`src/rtl/param_parity_counter_pkg.sv`:
```
// Shared encodings for the parity-aware counter slice.
//   DIR_UP / DIR_DOWN   : values of the dir input.
//   MODE_WRAP / MODE_SAT: values of the sat_mode input.
package param_parity_counter_pkg;

  localparam logic DIR_UP    = 1'b1;
  localparam logic DIR_DOWN  = 1'b0;
  localparam logic MODE_WRAP = 1'b0;
  localparam logic MODE_SAT  = 1'b1;

endpackage

```
`src/rtl/param_parity_counter_sat_wrap_counter.sv`:
```
// Up-only event counter that either wraps from all-ones to zero or
// sticks at all-ones, depending on sat_mode.
// Ports:
//   clk, rst_n : clock, asynchronous active-low reset
//   clr        : synchronous clear (wins over inc)
//   inc        : count one event
//   sat_mode   : MODE_WRAP or MODE_SAT
//   q          : registered count
//   full       : q equals all-ones (combinational decode of q)
module sat_wrap_counter
  import param_parity_counter_pkg::*;
#(
  parameter int W = 4
) (
  input  logic         clk,
  input  logic         rst_n,
  input  logic         clr,
  input  logic         inc,
  input  logic         sat_mode,
  output logic [W-1:0] q,
  output logic         full
);

  localparam logic [W-1:0] ZERO_C     = {W{1'b0}};
  localparam logic [W-1:0] ONE_C      = W'(1);
  localparam logic [W-1:0] ALL_ONES_C = {W{1'b1}};

  logic [W-1:0] q_r;
  logic [W-1:0] q_nxt_s;

  // Next-state selection: clear, then increment with wrap/saturate at all-ones.
  always_comb begin
    q_nxt_s = q_r;
    if (clr) begin
      q_nxt_s = ZERO_C;
    end else if (inc) begin
      if (q_r == ALL_ONES_C) begin
        q_nxt_s = (sat_mode == MODE_WRAP) ? ZERO_C : ALL_ONES_C;
      end else begin
        q_nxt_s = q_r + ONE_C;
      end
    end else begin
      q_nxt_s = q_r;
    end
  end

  // Count register.
  always_ff @(posedge clk or negedge rst_n) begin
    if (!rst_n) begin
      q_r <= ZERO_C;
    end else begin
      q_r <= q_nxt_s;
    end
  end

  assign q    = q_r;
  assign full = (q_r == ALL_ONES_C);

endmodule

```
`src/rtl/param_parity_counter.sv`:
```
// Programmable up/down counter (0..MAX_VAL) with clear, clamped load,
// wrap/saturate mode and a registered boundary flag, plus two event
// counters tallying enabled steps taken from an even / odd count value.
// Ports:
//   clk, rst_n          : clock, asynchronous active-low reset
//   en, clr, load       : step enable, sync clear, sync load (clr > load > en)
//   load_val            : load value, clamped to MAX_VAL
//   dir                 : DIR_UP / DIR_DOWN
//   sat_mode            : MODE_WRAP / MODE_SAT (all three counters)
//   count               : main count
//   even_count/odd_count: steps taken from even / odd count values
//   tc                  : high for the cycle after a boundary step
//   even_full/odd_full  : sub-counter at all-ones
module param_parity_counter
  import param_parity_counter_pkg::*;
#(
  parameter int WIDTH   = 6,
  parameter int MAX_VAL = 2**WIDTH - 1,
  parameter int EVEN_W  = 5,
  parameter int ODD_W   = 4
) (
  input  logic              clk,
  input  logic              rst_n,
  input  logic              en,
  input  logic              clr,
  input  logic              load,
  input  logic [WIDTH-1:0]  load_val,
  input  logic              dir,
  input  logic              sat_mode,
  output logic [WIDTH-1:0]  count,
  output logic [EVEN_W-1:0] even_count,
  output logic [ODD_W-1:0]  odd_count,
  output logic              tc,
  output logic              even_full,
  output logic              odd_full
);

  localparam logic [WIDTH-1:0] ZERO_C = {WIDTH{1'b0}};
  localparam logic [WIDTH-1:0] ONE_C  = WIDTH'(1);
  localparam logic [WIDTH-1:0] MAX_C  = WIDTH'(MAX_VAL);

  logic [WIDTH-1:0] count_r;
  logic             tc_r;
  logic [WIDTH-1:0] count_nxt_s;
  logic             tc_nxt_s;
  logic             step_s;
  logic             even_inc_s;
  logic             odd_inc_s;

  // Main count next state. The boundary is detected by comparing with
  // MAX_VAL / zero before stepping, so non power-of-two moduli work.
  always_comb begin
    count_nxt_s = count_r;
    tc_nxt_s    = 1'b0;
    step_s      = 1'b0;
    if (clr) begin
      count_nxt_s = ZERO_C;
    end else if (load) begin
      count_nxt_s = (load_val > MAX_C) ? MAX_C : load_val;
    end else if (en) begin
      step_s = 1'b1;
      case (dir)
        DIR_UP: begin
          if (count_r == MAX_C) begin
            tc_nxt_s    = 1'b1;
            count_nxt_s = (sat_mode == MODE_SAT) ? MAX_C : ZERO_C;
          end else begin
            count_nxt_s = count_r + ONE_C;
          end
        end
        DIR_DOWN: begin
          if (count_r == ZERO_C) begin
            tc_nxt_s    = 1'b1;
            count_nxt_s = (sat_mode == MODE_SAT) ? ZERO_C : MAX_C;
          end else begin
            count_nxt_s = count_r - ONE_C;
          end
        end
        default: begin
          count_nxt_s = count_r;
        end
      endcase
    end else begin
      count_nxt_s = count_r;
    end
  end

  // Exactly one sub-counter moves per step, chosen by the pre-step LSB,
  // even when saturation holds the main count.
  assign even_inc_s = step_s & ~count_r[0];
  assign odd_inc_s  = step_s &  count_r[0];

  // Main count and boundary flag registers.
  always_ff @(posedge clk or negedge rst_n) begin
    if (!rst_n) begin
      count_r <= ZERO_C;
      tc_r    <= 1'b0;
    end else begin
      count_r <= count_nxt_s;
      tc_r    <= tc_nxt_s;
    end
  end

  sat_wrap_counter #(.W(EVEN_W)) u_even (
    .clk      (clk),
    .rst_n    (rst_n),
    .clr      (clr),
    .inc      (even_inc_s),
    .sat_mode (sat_mode),
    .q        (even_count),
    .full     (even_full)
  );

  sat_wrap_counter #(.W(ODD_W)) u_odd (
    .clk      (clk),
    .rst_n    (rst_n),
    .clr      (clr),
    .inc      (odd_inc_s),
    .sat_mode (sat_mode),
    .q        (odd_count),
    .full     (odd_full)
  );

  assign count = count_r;
  assign tc    = tc_r;

endmodule

```
`config.mk`:
```
export PLATFORM = asap7
export DESIGN_NAME = param_parity_counter
export DESIGN_NICKNAME = d
export VERILOG_FILES = /design/src/rtl/param_parity_counter_pkg.sv /design/src/rtl/param_parity_counter_sat_wrap_counter.sv /design/src/rtl/param_parity_counter.sv
export SDC_FILE = /design/constraint.sdc
export NUM_CORES = 1
export LEC_CHECK = 0
export ABC_AREA = 1
export BUFFER_PORTS_ARGS = -buffer_cell BUFx2_ASAP7_75t_R
export CAP_MARGIN = 20
export CORE_MARGIN = 2
export CORE_UTILIZATION = 58
export CORNER = WC
export CTS_BUF_LIST = BUFx4_ASAP7_75t_R BUFx8_ASAP7_75t_R BUFx16f_ASAP7_75t_R
export DETAILED_ROUTE_END_ITERATION = 12
export HOLD_SLACK_MARGIN = 6.0
export PLACE_DENSITY = 0.91
export SLEW_MARGIN = 0
export SYNTH_ARGS = -nofsm -noshare
export SYNTH_HDL_FRONTEND = slang
export SYNTH_SLANG_ARGS = --single-unit
```
`constraint.sdc`:
```
# times in ps, capacitances in fF
create_clock -name clk -period 910 [get_ports clk]
set_input_delay 45.5 -clock clk [delete_from_list [all_inputs] [get_ports clk]]
set_output_delay 45.5 -clock clk [all_outputs]
set_load 5 [all_outputs]
```
==> metrics.txt, run 1 <==
Root Buffer BUFx4; RSZ-0062 raised after global routing no; Worst-path clk slew ~30 ps; Setup CP Type flop to flop; vias in the first global route around 1,500; pwr/cell area 1708 nW/µm²; grt ovf 0; Cell Area, Synth approximately 21 µm²; Syn. warnings 1; n_diodes 0; Post-synth top flop DFFASRHQNx1; # IOs 31; grt M3 use 0.1074; top-area cell type share of the netlist area 0.2830; M3 wire len 217 µm; P_leak roughly 270 nW; initial core utilization 0.6306; Mapped Cells between 150 and 200; Worst-Margin Slew 187.7 ps; TNS Setup 0 ps; fin. max-slew vios 0; Routed Antenna Nets 0; Vias 1,615; HPWL after DPL ~340 µm; Longest Clk Path Bufs 2; Placement Rows 21; die height 10.08 µm; asr flop ratio synth 1.000; most frequent cells in the layout 38 x BUFx2, 29 x NAND2x1, 17 x AOI21x1, 17 x OAI21x1; Slew HR 0.4134; clk sinks 16; core area between 30 and 40 µm²; fmax 2.276 GHz; vias per inst between 6 and 7; Netlist cell types 31; Worst Path Arrival 486 ps; commonest non-fill, non-tap cell in the layout BUFx2; global routing usage on M2 0.1163; gp weighted congestion between 0.5 and 0.6; Critical Path Start Type flop; Final Hold Vio Count 0; cts repair resizes 0; Worst-Skew Late Latency 73 ps; Tcrit/Tclk final 0.4828; area leader, netlist DFFASRHQNx1; setup ws final around 470 ps; worst slack, placed about 480 ps; Yosys reg bits 16; Buffers on Ports 30; DRT M2 WL ~160 µm; gr usage total 0.05319; worst vdd ir about 0.69 mV; width of the die between 10 and 15 µm; syn_area_per_cell about 0.13 µm²; FF-to-FF setup slack between 400 and 500 ps; fin crit period approximately 440 ps; CTS tree built; Final Setup Violations 0; count of non-filler cells in the finished layout around 260; sequential fraction of the synthesis area 0.2830; max_cap viols 0; TritonRoute pass-1 iters 4; status completed; Critical Path Sink Type flop; Area Overhead vs Synth 19.25%; first-pass GRT wire length between 700 and 800 µm; Synth area leaders DFFASRHQNx1 28%, NAND2x1 12%, AOI21x1 9.3%; Die ar. approximately 100 µm²; total length of routed M4 wires approximately 40 µm; Max FO, Critical Path 7; CTS buffer count 3; layout cell share with drive strength beyond 1 0.3594; final WL 427 µm; DR DRC count 0; worst hold margin around 17 ps; M4 Usage GRT 0.02253; largest net degree at the start of global routing 12; placed cells about 250; worst hold path class input port to asynchronous set/reset pin; H-tree depth 1; Clock Skew roughly 4.0 ps; nets 231; Most Crowded Layer GR M2; iteration-0 DRC count of the detailed router 28; Routed wire per std cell between 1.5 and 2 µm; required time worst endpoint about 960 ps
[Yosys cell counts, types with 2 or more instances]
cell type	instances
AND2x2	4
AND3x1	4
AND3x2	2
AO21x1	7
AOI21x1	17
BUFx2	3
BUFx3	3
DFFASRHQNx1	16
INVx1	16
INVx2	7
INVx3	2
NAND2x1	29
NAND2x2	5
NOR2x1	4
NOR2x2	4
NOR3x1	2
OA21x2	3
OAI21x1	17
OAI22x1	7
OR2x2	2
XOR2x2	5
[power breakdown]
group | leakage (nW) | total (mW) | internal [mW] | switching (mW)
registers | 31.0 | 0.0132 | 0.0110 | 0.00211
clock network | 8.25 | 0.0130 | 0.00753 | 0.00547
logic | 233 | 0.0175 | 0.00654 | 0.0107
total | 272 | 0.0437 | 0.0251 | 0.0183
[final timing paths]
kind | cells after the start | end | startpoint
setup reg to reg | 7 | count[0] | count[0]
max in group asynchronous | 4 | u_even.q[0] | rst_n
setup / recovery | 7 | count[0] | count[0]
min in group clk | 4 | count[5] | load_val[5]
hold / removal | 3 | u_even.q[3] | rst_n
hold reg to reg | 1 | u_even.q[3] | u_even.q[3]
[critical path: stages, from the launching register on]
cell and delay [ps]:
DFFASRHQNx1 166, NAND2x2 76, NOR2x2 43, NAND2x2 38, NAND2x1 21, NAND2x1 28
AOI21x1 19, OAI21x1 20
[layout make-up]
class                   count  area (µm²)
multi-input cells         117       12.92
fillers                   174       8.427
flip-flops and latches     16       6.065
repair buffers             38       2.770
inverters                  26       1.400
well taps                  42       1.225
tie cells                  16      0.6998
clock buffers               4      0.4811
[through the flow]
stage / utilization / area (µm²) / power, mW
final: 0.7520 / 25.56 / 0.04367
after global placement: 0.7207 / 24.49 / 0.03016
after global routing: 0.7520 / 25.56 / 0.04514
after detailed placement: 0.7207 / 24.49 / 0.03039
after CTS: 0.7520 / 25.56 / 0.04372
after floorplan: - / 22.09 / 0.02833
[flip-flops by register name, indices dropped and copies added, names as in the netlist]
| register | count |
|---|---|
| u_even.q | 5 |
| u_odd.q | 4 |
| count | 6 |
| tc | 1 |
[logic make-up after synthesis]
family | share of synthesized area
and+or+nand+nor | 0.2830
AOI/OAI and AO/OA | 0.2823
buffers and inverters | 0.1122
DFF | 0.2830
xor gates and xnor gates | 0.03741
other | 0.002041
[routing by layer]
| metal | vias up | part of all wire |
|---|---|---|
| M3 | 96 | 0.51 |
| M4 | 22 | 0.091 |
| M5 | 0 | 0.033 |
| M7 | - | 0 |
| M1 | 624 | - |
| M6 | 0 | 0 |
| M2 | 873 | 0.37 |
[timing repair]
action                                 4_1_cts  5_1_grt
endpoints found under the hold margin       21        0
setup buffers                                0        0
hold buffers                                 8        0
setup endpoints to repair                    0        0
No activity file was read; power rests on OpenSTA's default activity.
==> run 2: changes to the inputs <==
--- a/config.mk
+++ b/config.mk
@@ -9,12 +9,12 @@
 export BUFFER_PORTS_ARGS = -buffer_cell BUFx2_ASAP7_75t_R
 export CAP_MARGIN = 20
 export CORE_MARGIN = 2
-export CORE_UTILIZATION = 58
+export CORE_UTILIZATION = 56
 export CORNER = WC
 export CTS_BUF_LIST = BUFx4_ASAP7_75t_R BUFx8_ASAP7_75t_R BUFx16f_ASAP7_75t_R
 export DETAILED_ROUTE_END_ITERATION = 12
 export HOLD_SLACK_MARGIN = 6.0
-export PLACE_DENSITY = 0.91
+export PLACE_DENSITY = 0.88
 export SLEW_MARGIN = 0
 export SYNTH_ARGS = -nofsm -noshare
 export SYNTH_HDL_FRONTEND = slang
==> constraint.sdc (replaced) <==
# times in ps, capacitances in fF
create_clock -name clk -period 420 [get_ports clk]
set_input_delay 21 -clock clk [delete_from_list [all_inputs] [get_ports clk]]
set_output_delay 21 -clock clk [all_outputs]
set_load 5 [all_outputs]
==> run 2 against run 1 <==
Compared with the run above: sequential share of layout area down 0.71 points; largest cell class unchanged; combinational power grew 140%; wire length decreased by 1.4%; critical path type unchanged; largest power group unchanged; global-route usage fell by 0.20 points; count of clock-buffer cells in the layout decreased by 1; clock skew shrank 0.48 ps.
==> metrics.txt, run 2 (same netlist as run 1, synthesis figures left out) <==
Critical Path Start Type flop; Worst-path clk slew 29 ps (about the same); fin. max-slew vios 0 (unchanged); width of the die 10.19 µm (+1.1%); core area 36.25 µm² (+6.6%); max_cap viols 0 (unchanged); CTS tree built; RSZ-0062 raised after global routing no; Longest Clk Path Bufs 2 (unchanged); gr usage total 0.05116 (-0.002032); fin crit period 400.6 ps (-38.75 ps); # IOs 31 (unchanged); Slew HR 0.6369 (+0.2235); fmax 2.497 GHz (+9.7%); Critical Path Sink Type flop; cts repair resizes 0 (unchanged); Final Setup Violations 0 (unchanged); Routed Antenna Nets 0 (unchanged); status completed; Tcrit/Tclk final 0.9537 (+0.4710); Setup CP Type flop to flop; initial core utilization 0.5913 (-0.03932); required time worst endpoint 464 ps (-493 ps); worst hold margin 6.160 ps (-10.94 ps); Vias 1,655 (+2.5%); DR DRC count 0 (unchanged); Worst Path Buf+Inv 2 (+2); Worst-Margin Slew 116.2 ps (-71.51 ps); Clock Skew 3.531 ps (-0.4755 ps); pwr/cell area 3382 nW/µm² (+98%); vias per inst 6.085 (-2.4%); Die ar. 103.8 µm² (+2.2%); gp weighted congestion 0.5162 (+0.62%); Buffers on Ports 30 (unchanged); Root Buffer BUFx4; first-pass GRT wire length 675 µm (-5.5%); HPWL after DPL 336.8 µm (-2.2%); TNS Setup 0 ps (unchanged); n_diodes 0 (unchanged); H-tree depth 1 (unchanged); nets 243 (+5.2%); setup ws final 19.44 ps (-451.2 ps); layout cell share with drive strength beyond 1 0.3904 (+0.03090); most frequent cells in the layout 48 x BUFx2, 29 x NAND2x1, 17 x AOI21x1, 17 x OAI21x1; worst slack, placed 37.90 ps (-438.8 ps); max reg flops 6 (unchanged); worst vdd ir 1.514 mV (+120%); P_leak 283.2 nW (+4.2%); die height 10.19 µm (+1.1%); TritonRoute pass-1 iters 2 (-2); iteration-0 DRC count of the detailed router 7 (-75%); Pwr Total 89.11 µW (+100%); cells along the critical path BUFx3, NAND2x2, NOR2x2, NAND2x2, OAI21x1, NAND2x1, AOI21x1, OAI21x1, BUFx2; largest net degree at the start of global routing 17 (+5); final WL 421 µm (-1.4%); grt ovf 0 (unchanged); M3 wire len 205 µm (-5.5%); Placement Rows 22 (+4.8%); Worst Path Arrival 445 ps (-41 ps); total length of routed M4 wires 44 µm (+13%); Area Overhead vs Synth 22.92%; Final Hold Vio Count 0 (unchanged); DRT M2 WL 148 µm (-5.1%); worst hold path class input port to flop; CP delay by family, top simple AND/OR/NAND/NOR gates; commonest non-fill, non-tap cell in the layout BUFx2; Routed wire per std cell 1.548 µm (-6.1%); clk sinks 16 (unchanged); vias in the first global route 1,470 (-0.74%); Worst-Skew Late Latency 71 ps (-2 ps); CTS buffer count 3 (unchanged); crit-path max cell delay 88 ps (-78 ps); Slowest cell on crit path DFFASRHQNx1; Max FO, Critical Path 7 (unchanged)
[run 2: cell types whose count changed in the layout (fill, tap and decap cells not counted)]
cell / previous run / this run
BUFx3: 0 / 2
BUFx2: 38 / 48
BUFx8: 1 / 0
[run 2: cell type report]
type | count | area, µm²
tap | 44 | 1.283
tie | 16 | 0.6998
multi-input combinational | 117 | 12.92
timing repair buffer | 50 | 3.674
clock buffer | 3 | 0.3062
inverter | 26 | 1.400
sequential | 16 | 6.065
fill | 195 | 9.900
[run 2: report_power, final]
group	switching [mW]	internal [mW]	total (mW)
Sequential	0.00245	0.0239	0.0264
Clock	0.0105	0.0101	0.0206
Combinational	0.0259	0.0159	0.0421
Total	0.0389	0.0499	0.0891
[run 2: what timing repair did]
action	in CTS	in global routing
setup buffers	0	3
hold endpoints to repair	25	0
setup endpoints to repair	0	4
hold buffers	15	0
[run 2: through the flow]
| stage | utilization | cell area (µm²) | cells |
|---|---|---|---|
| 3_3_place_gp | 0.6818 | 24.71 | 251 |
| 6_report | 0.7269 | 26.35 | 272 |
| 3_5_place_dp | 0.6818 | 24.71 | 251 |
| 2_1_floorplan | - | 22.09 | 184 |
| 4_1_cts | 0.7204 | 26.11 | 269 |
| 5_1_grt | 0.7269 | 26.35 | 272 |
[run 2: layer usage]
| metal | share of wire | global-route usage |
|---|---|---|
| M7 | 0 | 0 |
| M3 | 0.49 | 0.1020 |
| M6 | 0 | 0 |
| M4 | 0.10 | 0.01800 |
| M2 | 0.35 | 0.1065 |
| M5 | 0.050 | 0.02265 |
[run 2: final timing paths]
path | depth (start not counted) | slack, ps | to | start
worst max-delay path | 9 | 19 | count[3] | count[0]
worst min-delay path | 3 | 6 | tc | dir
worst max register to register | 9 | 19 | count[3] | count[0]
worst min register to register | 1 | 86 | u_even.q[3] | u_even.q[3]
max in group asynchronous | 4 | 362 | count[1] | rst_n
min in group asynchronous | 4 | 25 | tc | rst_n
[run 2: worst min-delay path: cells and delay by family]
| kind | cells | cell delay [ps] |
|---|---|---|
| buf+inv | 2 | 60 |
| compound gates | 1 | 21 |
==> run 3: changes to the inputs <==
--- a/config.mk
+++ b/config.mk
@@ -6,15 +6,15 @@
 export NUM_CORES = 1
 export LEC_CHECK = 0
 export ABC_AREA = 1
-export BUFFER_PORTS_ARGS = -buffer_cell BUFx2_ASAP7_75t_R
 export CAP_MARGIN = 20
 export CORE_MARGIN = 2
-export CORE_UTILIZATION = 56
+export CORE_UTILIZATION = 58
 export CORNER = WC
 export CTS_BUF_LIST = BUFx4_ASAP7_75t_R BUFx8_ASAP7_75t_R BUFx16f_ASAP7_75t_R
 export DETAILED_ROUTE_END_ITERATION = 12
+export DONT_BUFFER_PORTS = 1
 export HOLD_SLACK_MARGIN = 6.0
-export PLACE_DENSITY = 0.88
+export PLACE_DENSITY = 0.84
 export SLEW_MARGIN = 0
 export SYNTH_ARGS = -nofsm -noshare
 export SYNTH_HDL_FRONTEND = slang
==> run 3 against run 2 <==
Compared with the run above: die area decreased by 2.1%; clock power increased by 36%; setup slack got worse by 9.0 ps; non-clock buffer count decreased by 1; cell count decreased by 0.74%; global-route usage increased by 0.61 points; power increased by 8.6%; wire length increased by 11%; count of clock-buffer cells in the layout increased by 1; critical endpoint is now count[1].
==> metrics.txt, run 3 (same netlist as run 1, synthesis figures left out) <==
Routed Antenna Nets 0 (unchanged); worst hold path class input port to flop; Die ar. 101.6 µm² (-2.1%); max_cap viols 0 (unchanged); Worst-Skew Late Latency 73 ps (about the same); total length of routed M4 wires 45 µm (+2.3%); vias in the first global route 1,583 (+7.7%); fin. max-slew vios 0 (unchanged); most frequent cells in the layout 47 x BUFx2, 29 x NAND2x1, 17 x AOI21x1, 17 x OAI21x1; Routed wire per std cell 1.737 µm (+12%); count of non-filler cells in the finished layout 270 (-0.74%); # IOs 31 (unchanged); Finished Cell Area 26.39 µm² (+0.17%); nets 242 (-0.41%); iteration-0 DRC count of the detailed router 40 (+33); Worst Path Arrival 457 ps (+12 ps); Final Hold Vio Count 0 (unchanged); P_leak 284.3 nW (+0.37%); TNS Setup 0 ps (unchanged); worst slack, placed 40.49 ps (+2.588 ps); Slew HR 0.6302 (-0.006651); CTS buffer count 3 (unchanged); RSZ-0062 raised after global routing yes; setup ws final 10.48 ps (-8.963 ps); Vias 1,673 (+1.1%); first-pass GRT wire length 758 µm (+12%); layout cell share with drive strength beyond 1 0.3904 (unchanged); required time worst endpoint 467 ps (+3 ps); HPWL after DPL 351.3 µm (+4.3%); DRT M2 WL 148 µm (unchanged); placed cells 230 (-8.4%); Longest Clk Path Bufs 2 (unchanged); Buffers on Ports 0 (-100%); fin crit period 409.5 ps (+8.963 ps); clk sinks 16 (unchanged); CTS tree built; n_diodes 0 (unchanged); pwr/cell area 3667 nW/µm² (+8.4%); width of the die 10.08 µm (-1.1%); fmax 2.442 GHz (-2.2%); M3 wire len 244 µm (+19%); Worst-path clk slew 31 ps (+2 ps); H-tree depth 1 (unchanged); worst vdd ir 1.382 mV (-8.7%); final core occ 0.7765 (+0.04962); Worst-Margin Slew 118.3 ps (+2.128 ps); Max FO, Critical Path 5 (-2); initial core utilization 0.6306 (+0.03932); final WL 469 µm (+11%); vias per inst 6.196 (+1.8%); DR DRC count 0 (unchanged); worst hold margin 9.735 ps (+3.575 ps); Root Buffer BUFx4; die height 10.08 µm (-1.1%); gr usage total 0.05730 (+0.006145); Placement Rows 21 (-4.5%); commonest non-fill, non-tap cell in the layout BUFx2; Setup CP Type flop to flop; Critical Path Start Type flop; Critical Path Sink Type flop; Clock Skew 3.715 ps (+0.1845 ps); TritonRoute pass-1 iters 2 (unchanged); Area Overhead vs Synth 23.13%; status completed; core area 33.99 µm² (-6.2%); gp weighted congestion 0.4847 (-6.1%); max reg flops 6 (unchanged); Pwr Total 96.77 µW (+8.6%); grt ovf 0 (unchanged); Tcrit/Tclk final 0.9750 (+0.02134); Final Setup Violations 0 (unchanged); largest net degree at the start of global routing 17 (unchanged); Post-DP Area 23.27 µm² (-5.8%)
[run 3: what timing repair did]
item,in CTS,in global routing
endpoints found under the hold margin,32,0
setup buffers,0,3
resized for setup,0,1
hold buffers,33,0
setup endpoints to repair,0,4
[run 3: worst max-delay path, stage by stage, from the launching register on]
cell and delay [ps]:
DFFASRHQNx1 133, NAND2x2 57, NOR2x2 39, NAND2x2 36, NAND2x1 20, NAND2x1 25
AOI21x1 22, OAI21x1 21, BUFx2 29
[run 3: final cells by class]
cell class	count	area, µm²
multi-input combinational	117	12.92
sequential	16	6.065
tap	42	1.225
fill	170	7.596
inverter	26	1.400
timing repair buffer	49	3.601
clock buffer	4	0.4811
tie	16	0.6998
[run 3: layer usage]
| metal | share of wire | up-vias | GRT usage |
|---|---|---|---|
| M7 | 0 | - | 0 |
| M5 | 0.064 | 0 | 0.02772 |
| M2 | 0.32 | 897 | 0.1119 |
| M1 | - | 646 | - |
| M4 | 0.096 | 22 | 0.01609 |
| M3 | 0.52 | 108 | 0.1222 |
| M6 | 0 | 0 | 0 |
[run 3: worst paths after layout]
kind | from | to | slack (ps) | cells past startpoint
max reg2reg | count[1] | count[1] | 10 | 8
min reg2reg | u_even.q[3] | u_even.q[3] | 87 | 1
min in group asynchronous | rst_n | u_odd.q[2] | 26 | 4
max in group asynchronous | rst_n | count[2] | 362 | 4
min | clr | u_odd.q[2] | 10 | 3
max | count[1] | count[1] | 10 | 8
[run 3: where the power goes]
part           internal [mW]  leakage (nW)  switching (mW)
Combinational         0.0159           245          0.0259
Clock                 0.0163          8.25          0.0117
Sequential            0.0239          31.0         0.00279
Total                 0.0561           284          0.0404
